[src/rtl/ahb_dma_master_if.sv]
// Purpose: bundles the AHB-Lite initiator signals and the AES block handshake of the DMA master.
// Latency: none, wiring only.
// Backpressure: hready stalls the bus side; blk_out_ready / blk_in_valid pace the core side.
// Ports (master view): haddr/htrans/hwrite/hsize/hwdata out, hrdata/hready/hresp in,
//                      blk_out/blk_out_valid/blk_in_ready out, blk_out_ready/blk_in/blk_in_valid in.
interface ahb_dma_master_if #(
    parameter int ADDR_W = 32
);
    logic [ADDR_W-1:0] haddr;
    logic [1:0]        htrans;
    logic              hwrite;
    logic [2:0]        hsize;
    logic [31:0]       hwdata;
    logic [31:0]       hrdata;
    logic              hready;
    logic              hresp;
    logic [127:0]      blk_out;
    logic              blk_out_valid;
    logic              blk_out_ready;
    logic [127:0]      blk_in;
    logic              blk_in_valid;
    logic              blk_in_ready;

    modport master (
        output haddr, htrans, hwrite, hsize, hwdata,
        input  hrdata, hready, hresp,
        output blk_out, blk_out_valid, blk_in_ready,
        input  blk_out_ready, blk_in, blk_in_valid
    );

    modport slave (
        input  haddr, htrans, hwrite, hsize, hwdata,
        output hrdata, hready, hresp,
        input  blk_out, blk_out_valid, blk_in_ready,
        output blk_out_ready, blk_in, blk_in_valid
    );
endinterface

[src/rtl/ahb_dma_master.sv]
// Purpose: AHB-Lite DMA initiator; reads 128-bit blocks as four single word reads, hands them to the AES core, writes the result back.
// Latency: 2 cycles per unstalled word (8 read + 8 write cycles per block) plus core handshake; done pulses the cycle after DONE.
// Backpressure: hready=0 holds every address/data-phase output; blk_out held until blk_out_ready; result waited for on blk_in_valid.
// Ports: hclk/hresetn clock and async active-low reset; start, data_read_loc, data_write_loc, size_data request inputs;
//        busy, done, err status; bus = AHB master signals plus AES block handshake (ahb_dma_master_if.master).
module ahb_dma_master #(
    parameter int ADDR_W    = 32,
    parameter int BLK_WORDS = 4
) (
    input  logic              hclk,
    input  logic              hresetn,
    input  logic              start,
    input  logic [ADDR_W-1:0] data_read_loc,
    input  logic [ADDR_W-1:0] data_write_loc,
    input  logic [31:0]       size_data,
    output logic              busy,
    output logic              done,
    output logic              err,
    ahb_dma_master_if.master  bus
);
    localparam int         BLK_BITS = 32 * BLK_WORDS;
    localparam logic [1:0] LAST_IDX = 2'(BLK_WORDS - 1);
    localparam logic [1:0] HTRANS_IDLE    = 2'b00;
    localparam logic [1:0] HTRANS_NONSEQ  = 2'b10;

    typedef enum logic [2:0] {
        S_IDLE,
        S_RD_ADDR,
        S_RD_DATA,
        S_PUSH,
        S_WAIT_RES,
        S_WR_ADDR,
        S_WR_DATA,
        S_DONE
    } state_t;

    state_t              r_state;
    state_t              w_state_nxt;
    logic [ADDR_W-1:0]   r_rd_ptr;
    logic [ADDR_W-1:0]   r_wr_ptr;
    logic [27:0]         r_blk_left;
    logic [1:0]          r_idx;
    logic [BLK_BITS-1:0] r_rd_blk;
    logic [BLK_BITS-1:0] r_wr_blk;
    logic [31:0]         r_hwdata;
    logic                r_busy;
    logic                r_done;
    logic                r_err;

    logic                w_accept;
    logic                w_rd_beat;
    logic                w_wr_beat;
    logic                w_res_take;
    logic                w_wr_load;
    logic                w_bus_err;
    logic                w_last_word;

    // Length granularity is one block; the sub-block byte count is dropped.
    logic                w_unused_size_lsb;
    assign w_unused_size_lsb = ^size_data[3:0];

    assign w_last_word = (r_idx == LAST_IDX);

    // Next-state and per-cycle strobes.
    always_comb begin
        w_state_nxt = r_state;
        w_accept    = 1'b0;
        w_rd_beat   = 1'b0;
        w_wr_beat   = 1'b0;
        w_res_take  = 1'b0;
        w_wr_load   = 1'b0;
        w_bus_err   = 1'b0;
        case (r_state)
            S_IDLE: begin
                if (start) begin
                    w_accept    = 1'b1;
                    w_state_nxt = (size_data[31:4] == 28'd0) ? S_DONE : S_RD_ADDR;
                end
            end
            S_RD_ADDR: begin
                if (bus.hready) w_state_nxt = S_RD_DATA;
            end
            S_RD_DATA: begin
                if (bus.hresp) begin
                    w_bus_err   = 1'b1;
                    w_state_nxt = S_DONE;
                end else if (bus.hready) begin
                    w_rd_beat   = 1'b1;
                    w_state_nxt = w_last_word ? S_PUSH : S_RD_ADDR;
                end
            end
            S_PUSH: begin
                if (bus.blk_out_ready) w_state_nxt = S_WAIT_RES;
            end
            S_WAIT_RES: begin
                if (bus.blk_in_valid) begin
                    w_res_take  = 1'b1;
                    w_state_nxt = S_WR_ADDR;
                end
            end
            S_WR_ADDR: begin
                if (bus.hready) begin
                    w_wr_load   = 1'b1;
                    w_state_nxt = S_WR_DATA;
                end
            end
            S_WR_DATA: begin
                if (bus.hresp) begin
                    w_bus_err   = 1'b1;
                    w_state_nxt = S_DONE;
                end else if (bus.hready) begin
                    w_wr_beat = 1'b1;
                    if (!w_last_word)
                        w_state_nxt = S_WR_ADDR;
                    else if (r_blk_left != 28'd1)
                        w_state_nxt = S_RD_ADDR;
                    else
                        w_state_nxt = S_DONE;
                end
            end
            S_DONE: begin
                w_state_nxt = S_IDLE;
            end
            default: begin
                w_state_nxt = S_IDLE;
            end
        endcase
    end

    always_ff @(posedge hclk or negedge hresetn) begin
        if (!hresetn) r_state <= S_IDLE;
        else          r_state <= w_state_nxt;
    end

    // Datapath. Read words shift in from the bottom so the lowest address
    // ends in the top slot; write words shift out of the top for the same order.
    always_ff @(posedge hclk or negedge hresetn) begin
        if (!hresetn) begin
            r_rd_ptr   <= '0;
            r_wr_ptr   <= '0;
            r_blk_left <= '0;
            r_idx      <= '0;
            r_rd_blk   <= '0;
            r_wr_blk   <= '0;
            r_hwdata   <= '0;
            r_busy     <= 1'b0;
            r_done     <= 1'b0;
            r_err      <= 1'b0;
        end else begin
            r_done <= (r_state == S_DONE);
            if (r_state == S_DONE) r_busy <= 1'b0;

            if (w_accept) begin
                r_rd_ptr   <= data_read_loc;
                r_wr_ptr   <= data_write_loc;
                r_blk_left <= size_data[31:4];
                r_idx      <= '0;
                r_busy     <= 1'b1;
                r_err      <= 1'b0;
            end

            if (w_bus_err) r_err <= 1'b1;

            if (w_rd_beat) begin
                r_rd_blk <= {r_rd_blk[BLK_BITS-33:0], bus.hrdata};
                r_rd_ptr <= r_rd_ptr + ADDR_W'(4);
                r_idx    <= w_last_word ? 2'd0 : r_idx + 2'd1;
            end

            if (w_res_take) r_wr_blk <= bus.blk_in;

            // hwdata is loaded at the end of the address phase so it is
            // already valid on the first cycle of the data phase.
            if (w_wr_load) r_hwdata <= r_wr_blk[BLK_BITS-1 -: 32];

            if (w_wr_beat) begin
                r_wr_blk <= {r_wr_blk[BLK_BITS-33:0], 32'd0};
                r_wr_ptr <= r_wr_ptr + ADDR_W'(4);
                r_idx    <= w_last_word ? 2'd0 : r_idx + 2'd1;
                if (w_last_word) r_blk_left <= r_blk_left - 28'd1;
            end
        end
    end

    // Bus outputs decode straight from the state register, so an async
    // reset drops htrans to IDLE in the same cycle.
    assign bus.htrans        = (r_state == S_RD_ADDR || r_state == S_WR_ADDR) ? HTRANS_NONSEQ : HTRANS_IDLE;
    assign bus.haddr         = (r_state == S_WR_ADDR || r_state == S_WR_DATA) ? r_wr_ptr : r_rd_ptr;
    assign bus.hwrite        = (r_state == S_WR_ADDR || r_state == S_WR_DATA);
    assign bus.hsize         = 3'b010;
    assign bus.hwdata        = r_hwdata;
    assign bus.blk_out       = r_rd_blk;
    assign bus.blk_out_valid = (r_state == S_PUSH);
    assign bus.blk_in_ready  = (r_state == S_WAIT_RES);

    assign busy = r_busy;
    assign done = r_done;
    assign err  = r_err;
endmodule

[src/flat_wrapper.sv]
// flat-port wrapper written by rule: the top's interface ports become plain ports
module ahb_dma_master_flat 
#(
    parameter int ADDR_W    = 32,
    parameter int BLK_WORDS = 4
)
  (hclk, hresetn, start, data_read_loc, data_write_loc, size_data, busy, done, err, bus_haddr, bus_htrans, bus_hwrite, bus_hsize, bus_hwdata, bus_hrdata, bus_hready, bus_hresp, bus_blk_out, bus_blk_out_valid, bus_blk_in_ready, bus_blk_out_ready, bus_blk_in, bus_blk_in_valid);
  ahb_dma_master_if #(.ADDR_W(ADDR_W)) bus_i ();
  input  logic hclk;
  input  logic hresetn;
  input  logic start;
  input  logic [ADDR_W-1:0] data_read_loc;
  input  logic [ADDR_W-1:0] data_write_loc;
  input  logic [31:0] size_data;
  output logic busy;
  output logic done;
  output logic err;
  output wire logic [$bits(bus_i.haddr)-1:0] bus_haddr;
  output wire logic [$bits(bus_i.htrans)-1:0] bus_htrans;
  output wire logic [$bits(bus_i.hwrite)-1:0] bus_hwrite;
  output wire logic [$bits(bus_i.hsize)-1:0] bus_hsize;
  output wire logic [$bits(bus_i.hwdata)-1:0] bus_hwdata;
  input wire logic [$bits(bus_i.hrdata)-1:0] bus_hrdata;
  input wire logic [$bits(bus_i.hready)-1:0] bus_hready;
  input wire logic [$bits(bus_i.hresp)-1:0] bus_hresp;
  output wire logic [$bits(bus_i.blk_out)-1:0] bus_blk_out;
  output wire logic [$bits(bus_i.blk_out_valid)-1:0] bus_blk_out_valid;
  output wire logic [$bits(bus_i.blk_in_ready)-1:0] bus_blk_in_ready;
  input wire logic [$bits(bus_i.blk_out_ready)-1:0] bus_blk_out_ready;
  input wire logic [$bits(bus_i.blk_in)-1:0] bus_blk_in;
  input wire logic [$bits(bus_i.blk_in_valid)-1:0] bus_blk_in_valid;
  assign bus_haddr = bus_i.haddr;
  assign bus_htrans = bus_i.htrans;
  assign bus_hwrite = bus_i.hwrite;
  assign bus_hsize = bus_i.hsize;
  assign bus_hwdata = bus_i.hwdata;
  assign bus_i.hrdata = bus_hrdata;
  assign bus_i.hready = bus_hready;
  assign bus_i.hresp = bus_hresp;
  assign bus_blk_out = bus_i.blk_out;
  assign bus_blk_out_valid = bus_i.blk_out_valid;
  assign bus_blk_in_ready = bus_i.blk_in_ready;
  assign bus_i.blk_out_ready = bus_blk_out_ready;
  assign bus_i.blk_in = bus_blk_in;
  assign bus_i.blk_in_valid = bus_blk_in_valid;
  ahb_dma_master #(.ADDR_W(ADDR_W), .BLK_WORDS(BLK_WORDS)) u_core (.hclk(hclk), .hresetn(hresetn), .start(start), .data_read_loc(data_read_loc), .data_write_loc(data_write_loc), .size_data(size_data), .busy(busy), .done(done), .err(err), .bus(bus_i));
endmodule
[config.mk]
export PLATFORM = asap7
export DESIGN_NAME = ahb_dma_master_flat
export DESIGN_NICKNAME = d
export VERILOG_FILES = /design/src/rtl/ahb_dma_master_if.sv /design/src/rtl/ahb_dma_master.sv /design/src/flat_wrapper.sv
export SDC_FILE = /design/constraint.sdc
export NUM_CORES = 1
export LEC_CHECK = 0
export BUFFER_PORTS_ARGS = -buffer_cell BUFx2_ASAP7_75t_R
export CORE_MARGIN = 2.5
export CORE_UTILIZATION = 62
export CORNER = TC
export CTS_BUF_LIST = BUFx8_ASAP7_75t_R
export CTS_CLUSTER_SIZE = 8
export DETAILED_ROUTE_END_ITERATION = 10
export MAX_ROUTING_LAYER = M5
export PLACE_DENSITY = 0.9
export SYNTH_ARGS = -nofsm -noshare
export SYNTH_HDL_FRONTEND = slang
export SYNTH_SLANG_ARGS = --single-unit
export TNS_END_PERCENT = 10
[constraint.sdc]
# times in ps, capacitances in fF
create_clock -name hclk -period 510 [get_ports hclk]
set_input_delay 25.5 -clock hclk [delete_from_list [all_inputs] [get_ports hclk]]
set_output_delay 25.5 -clock hclk [all_outputs]
set_load 2 [all_outputs]
==> results.txt, run 1 <==
status - completed
Crit. End Element - output pin
Worst path slowest cell - DFFASRHQNx1
WP data required - 485 ps
CP max stage delay - 103 ps
Die Wd - 26.3 um
R2R depth - 6
Detail Route Antenna Nets - 0
max_cap viols - 0
WS Path Type - reg -> out
Power Total - 0.00487 W
cts hold-fix bufs - 586
Syn. warnings - 1
most used cell, CP - NAND2x1
clk_skew - 8.64 ps
Power Dens Cells - 12600 nW/um2
CTS Buffer Depth - 3
RePlAce Congestion - 0.637
routed len/inst - 3.11 um
sequential area share after synthesis - 52.1%
drt via density - 8.00
core area - 448 um2
Peak supply drop - 7.16 mV
nets@finish - 3646
final WL - 11000 um
register bit total from synthesis - 388
Commonest cells post-synth - DFFASRHQNx1, INVx1, NAND2x1
CTS tree - built
setup TNS - 0 ps
Startpoint Class - register
n_diodes - 0
share of post-route cells with drive strength above 1 - 44.0%
largest area contributor in the netlist - DFFASRHQNx1
PortBufs - 457
# rows - 78
# IOs - 466
half-perimeter wire length after placement - 5810 um
final setup fails - 0
GRT Util Overall - 22.1%
LEAKAGE - 271 nW
DR vias - 28.3k
Post-synth top flop - DFFASRHQNx1
main area contributors after synthesis - DFFASRHQNx1, NAND2x1, OA21x2, AO21x1, INVx1
CP startpoint - u_core.r_state[1]$_DFFE_PN0P_
Buf+Inv Stages, Crit Path - 4
Tcrit/Tclk final - 99.9%
first-pass GRT wire length - 15000 um
R2R Path Start - u_core.r_state[2]$_DFFE_PN0P_
grt total ovfl - 0
async set-reset flop share out of synthesis - 100%
cells after synthesis - 1966
Worst Hold Slack - 5.47 ps
synthesized area per cell - 0.144 um2
Slew HR - 12.0%
crit-path leading delay family - buffers and inverters
Worst Hold Class - in -> reg
fillers - 1249
Clk Latency, worst-skew pair - 94 ps
TritonRoute pass-1 iters - 5
DR iter-0 viols - 1270
fmax - 1960 MHz
Worst-path clk slew - 15 ps
crit path cell chain - INVx1 > NAND2x1 > AO21x1 > INVx2 > BUFx6f > NAND2x1 > OA21x2 > BUFx2
initial core utilization - 63.0%
Reg-to-Reg End - u_core.r_wr_blk[36]$_DFFE_PN0P_
Die Span Y - 26.3 um
synthesized cell area - 282 um2
share of the synthesized area in the top cell type - 52.1%
Worst setup endpoint - bus_haddr[20]
H-tree depth - 2
synth unique cells - 36
endpoints failing hold - 0
DRC - 0
fin. max-slew vios - 0
most common cell in the synthesized netlist - DFFASRHQNx1
Sink Count - 388
Critical Path AT - 484 ps
Worst-Margin Slew - 282 ps
CTS root buffer - BUFx8
minimum clock period - 509 ps
Die Footprint - 694 um2
Reg2Reg Setup Slack - 44 ps
worst-path fanout max - 32
RSZ-0062 raised after global routing - no
Area growth syn-to-layout - 36.7%
largest net degree at the start of global routing - 112
TritonCTS buffer count - 54
Crit path depth - 8
postcts setup bufs - 0
vias in the first global route - 24.8k
## worst min path at each step
stage | startpoint | endpoint | slack, ps | cells after the start
6_report | bus_blk_in[27] | u_core.r_wr_blk[27]$_DFFE_PN0P_ | 5 | 4
5_1_grt | bus_blk_in[27] | u_core.r_wr_blk[27]$_DFFE_PN0P_ | -0.3 | 4
4_1_cts | bus_blk_in[86] | u_core.r_wr_blk[86]$_DFFE_PN0P_ | -23 | 3
3_5_place_dp | hresetn | u_core.bus.blk_out[44]$_DFFE_PN0P_ | 46 | 1
3_3_place_gp | hresetn | u_core.bus.blk_out[75]$_DFFE_PN0P_ | 49 | 1
2_1_floorplan | hresetn | u_core.bus.blk_out[0]$_DFFE_PN0P_ | 4 | 0
## per-stage QoR
stage               cells  util (%)  cell area, um2  setup slack [ps]
finish               3542      86.2             386             0.765
floorplan            2356         -             299               154
global placement     2864      73.8             331               100
detailed placement   2864      73.8             331              92.1
CTS                  3509      85.6             384              32.0
global route         3542      86.2             386            0.0717
## worst reg2reg max path, delay by kind of cell, from the launching register on
kind / cells / stage delay (ps)
DFF: 1 / 106
AOI/OAI and AO/OA: 1 / 55
and+or+nand+nor: 2 / 144
buffers and inverters: 3 / 143
## logic make-up (layout without fill, tap and decap cells)
logic type | count (synthesis) | after routing | share of synthesized area, %
XOR/XNOR | 1 | 1 | 0.0568
flip-flops | 388 | 388 | 52.1
AND/OR/NAND/NOR | 496 | 496 | 15.9
AO/OA/AOI/OAI | 605 | 605 | 23.1
buffers and inverters | 474 | 1504 | 8.82
other | 2 | 392 | 0.0310
## metal layers
metal	vias up	share of wire (%)	track usage (%)	routed length, um
M6	0	0	-	0
M3	4557	51	36.9	5640
M5	0	7.6	6.85	840
M1	9043	-	-	-
M4	824	19	6.67	2130
M2	13900	22	32.2	2420
M7	-	0	-	0
## where the power goes
group	total (W)	switching, W	internal (W)
sequential	0.00189	0.000375	0.00151
combinational	0.00227	0.00118	0.00109
clock	0.000710	0.000336	0.000374
## placed cells by master, fill, tap and decap left out, drive strengths merged
cell       netlist  routed
DFFASRHQN      388     388
NOR3             3       3
CKINVDC          0       1
AO222            1       1
OA211           62      62
AOI211           7       7
AO21           179     179
OR3             47      47
TIELO            1       3
OAI21           16      16
OR4             22      22
NAND2          206     206
OA222            3       3
NAND3            2       2
AND4            17      17
OR5             11      11
AOI21           18      18
NOR2            69      69
AND2            62      62
AOI22            5       5
OA22             3       3
TIEHI            1     389
XNOR2            1       1
AND3            37      37
BUF            134    1161
AND5             3       3
AO221           47      47
OR2             17      17
OA21           171     171
OAI22            5       5
INV            340     342
AO32            88      88
## final cells by class
class                   instances  area (um2)  area share [%]
repair buffers               1105        81.8            21.2
tie cells                     392        17.1            4.44
inverters                     340        14.9            3.86
flip-flops and latches        388         147            38.1
multi-input cells            1102         110            28.6
clock buffers                  56        9.80            2.54
clock inverters                 3       0.525           0.136
well taps                     156        4.55            1.18
## state kept, by name, summed over array words and instances, names as in the netlist, 2 cells and up
| signal | count |
|---|---|
| u_core.bus.blk_out | 128 |
| u_core.bus.hwdata | 32 |
| u_core.r_blk_left | 28 |
| u_core.r_idx | 2 |
| u_core.r_rd_ptr | 32 |
| u_core.r_state | 3 |
| u_core.r_wr_blk | 128 |
| u_core.r_wr_ptr | 32 |
Power figures use the tool's default switching activity.
==> run 2, diff against run 1 <==
--- a/config.mk
+++ b/config.mk
@@ -5,7 +5,7 @@
 export SDC_FILE = /design/constraint.sdc
 export NUM_CORES = 1
 export LEC_CHECK = 0
-export BUFFER_PORTS_ARGS = -buffer_cell BUFx2_ASAP7_75t_R
+export BUFFER_PORTS_ARGS = -buffer_cell BUFx4_ASAP7_75t_R
 export CORE_MARGIN = 2.5
 export CORE_UTILIZATION = 62
 export CORNER = TC
@@ -14,6 +14,7 @@
 export DETAILED_ROUTE_END_ITERATION = 10
 export MAX_ROUTING_LAYER = M5
 export PLACE_DENSITY = 0.9
+export SETUP_SLACK_MARGIN = 2.0
 export SYNTH_ARGS = -nofsm -noshare
 export SYNTH_HDL_FRONTEND = slang
 export SYNTH_SLANG_ARGS = --single-unit
==> results.txt, run 2 (same netlist as run 1, synthesis figures left out) <==
final setup fails - 0 (unchanged)
DRC - 0 (unchanged)
Crit. End Element - output pin (unchanged)
Die Span Y - 26.3 um (unchanged)
RePlAce Congestion - 0.628 (was 0.637)
Core Util, Final - 86.6% (was 86.2%)
Die Wd - 26.3 um (unchanged)
PortBufs - 457 (unchanged)
Placed Instances - 2860 (was 2864)
CP startpoint - u_core.r_state[1]$_DFFE_PN0P_ (unchanged)
endpoints failing hold - 0 (unchanged)
Buf+Inv Stages, Crit Path - 4 (unchanged)
TritonRoute pass-1 iters - 5 (unchanged)
HP Start - bus_blk_in[74] (was bus_blk_in[27])
final WL - 9820 um (was 11000 um)
minimum clock period - 464 ps (was 509 ps)
most frequent cells in the layout - BUFx2, BUFx4, TIEHIx1 (was BUFx2, TIEHIx1, DFFASRHQNx1)
clk_skew - 6.43 ps (was 8.64 ps)
post-route non-filler standard cell count - 3386 (was 3542)
H-tree depth - 2 (unchanged)
worst setup margin - 45.8 ps (was 0.765 ps)
grt M3 use - 34.6% (was 36.9%)
crit path cell chain - BUFx3 > INVx1 > NAND2x1 > AO21x1 > INVx3 > AND2x2 > AOI21x1 > BUFx4 (was INVx1 > NAND2x1 > AO21x1 > INVx2 > BUFx6f > NAND2x1 > OA21x2 > BUFx2)
TritonCTS buffer count - 54 (unchanged)
commonest non-fill, non-tap cell in the layout - BUFx2 (unchanged)
Peak supply drop - 7.57 mV (was 7.16 mV)
Worst-Margin Slew - 232 ps (was 282 ps)
largest net degree at the start of global routing - 127 (was 112)
Tcrit/Tclk final - 91.0% (was 99.9%)
Clk Latency, worst-skew pair - 89 ps (was 94 ps)
Critical Path AT - 439 ps (was 484 ps)
LEAKAGE - 284 nW (was 271 nW)
WS Path Type - reg -> out (unchanged)
fmax - 2150 MHz (was 1960 MHz)
Sink Count - 388 (unchanged)
Worst path slowest cell - DFFASRHQNx1 (unchanged)
CP max stage delay - 55 ps (was 103 ps)
R2R Path Start - u_core.r_state[2]$_DFFE_PN0P_ (unchanged)
DR iter-0 viols - 1079 (was 1270)
Die Footprint - 694 um2 (unchanged)
RSZ-0062 raised after global routing - no (unchanged)
Worst-path clk slew - 14 ps (was 15 ps)
vias in the first global route - 23.6k (was 24.8k)
# rows - 78 (unchanged)
half-perimeter wire length after placement - 5790 um (was 5810 um)
n_diodes - 0 (unchanged)
fin. max-slew vios - 0 (unchanged)
Startpoint Class - register (unchanged)
M2 Use GR - 30.8% (was 32.2%)
CTS tree - built (unchanged)
DR vias - 26.2k (was 28.3k)
setup TNS - 0 ps (unchanged)
WP data required - 485 ps (about the same)
max_cap viols - 0 (unchanged)
Slew HR - 27.5% (was 12.0%)
status - completed (unchanged)
CTS root buffer - BUFx8 (unchanged)
share of post-route cells with drive strength above 1 - 41.3% (was 44.0%)
# IOs - 466 (unchanged)
routed len/inst - 2.90 um (was 3.11 um)
worst-path fanout max - 45 (was 32)
crit-path leading delay family - buffers and inverters (unchanged)
GR Layer Usage M4 - 6.09% (was 6.67%)
first-pass GRT wire length - 14200 um (was 15000 um)
Area growth syn-to-layout - 37.4% (was 36.7%)
Worst Hold Slack - 2.49 ps (was 5.47 ps)
CTS Buffer Depth - 3 (unchanged)
DP Worst Slack - 89.4 ps (was 92.1 ps)
GRT Util Overall - 20.8% (was 22.1%)
Power Dens Cells - 12400 nW/um2 (was 12600 nW/um2)
Detail Route Antenna Nets - 0 (unchanged)
core area - 448 um2 (unchanged)
Worst Hold Class - in -> reg (unchanged)
GRT busiest layer - M3 (unchanged)
nets@finish - 3492 (was 3646)
drt via density - 7.75 (was 8.00)
initial core utilization - 63.0% (unchanged)
grt total ovfl - 0 (unchanged)
run 2: through the flow:
stage,total power (W),area [um2]
2_1_floorplan,0.00323,299
3_3_place_gp,0.00391,344
3_5_place_dp,0.00395,344
4_1_cts,0.00469,386
5_1_grt,0.00493,388
6_report,0.00482,388
run 2: worst reg2reg max path, delay by kind of cell, from the launching register on:
family	cells	stage delay, ps
flops	1	104
simple gates	3	156
buf+inv	3	144
compound gates	1	28
run 2: power breakdown:
| part | total (W) | switching, W | leakage [nW] | internal, W |
|---|---|---|---|---|
| sequential | 0.00187 | 0.000359 | 66.8 | 0.00151 |
| combinational | 0.00226 | 0.00109 | 204 | 0.00117 |
| clock | 0.000688 | 0.000323 | 13.3 | 0.000365 |
run 2: timing repair:
| action | CTS | global route |
|---|---|---|
| hold buffers | 451 | 14 |
| endpoints found under the hold margin | 383 | 37 |
| setup buffers | 0 | 3 |
| cloned | 0 | 0 |
| endpoints found under the setup margin | 2 | 5 |
run 2: layer usage:
layer  vias to the layer above  routed length (um)
M6                           0                   0
M7                           -                   0
M3                        3616                4980
M5                           0                 724
M1                        8733                   -
M4                         629                1820
M2                       13300                2300
run 2: final cells by class:
class / instances / area [um2]
clock buffers: 55 / 9.62
clock inverters: 2 / 0.146
fillers: 1376 / 60.1
inverters: 340 / 14.9
multi-input cells: 1102 / 110
flip-flops and latches: 388 / 147
well taps: 156 / 4.55
tie cells: 392 / 17.1
repair buffers: 951 / 84.3
run 2: worst paths after layout:
kind / endpoint / depth (start not counted) / slack [ps]
worst max-delay path: bus_haddr[7] / 8 / 46
worst min-delay path: u_core.r_wr_blk[74]$_DFFE_PN0P_ / 4 / 2
worst max register to register: u_core.r_blk_left[9]$_DFF_PN0_ / 7 / 73
worst min register to register: u_core.bus.blk_out[74]$_DFFE_PN0P_ / 2 / 67
max in group asynchronous: u_core.r_blk_left[10]$_DFF_PN0_ / 6 / 380
min in group asynchronous: u_core.bus.blk_out[108]$_DFFE_PN0P_ / 5 / 9
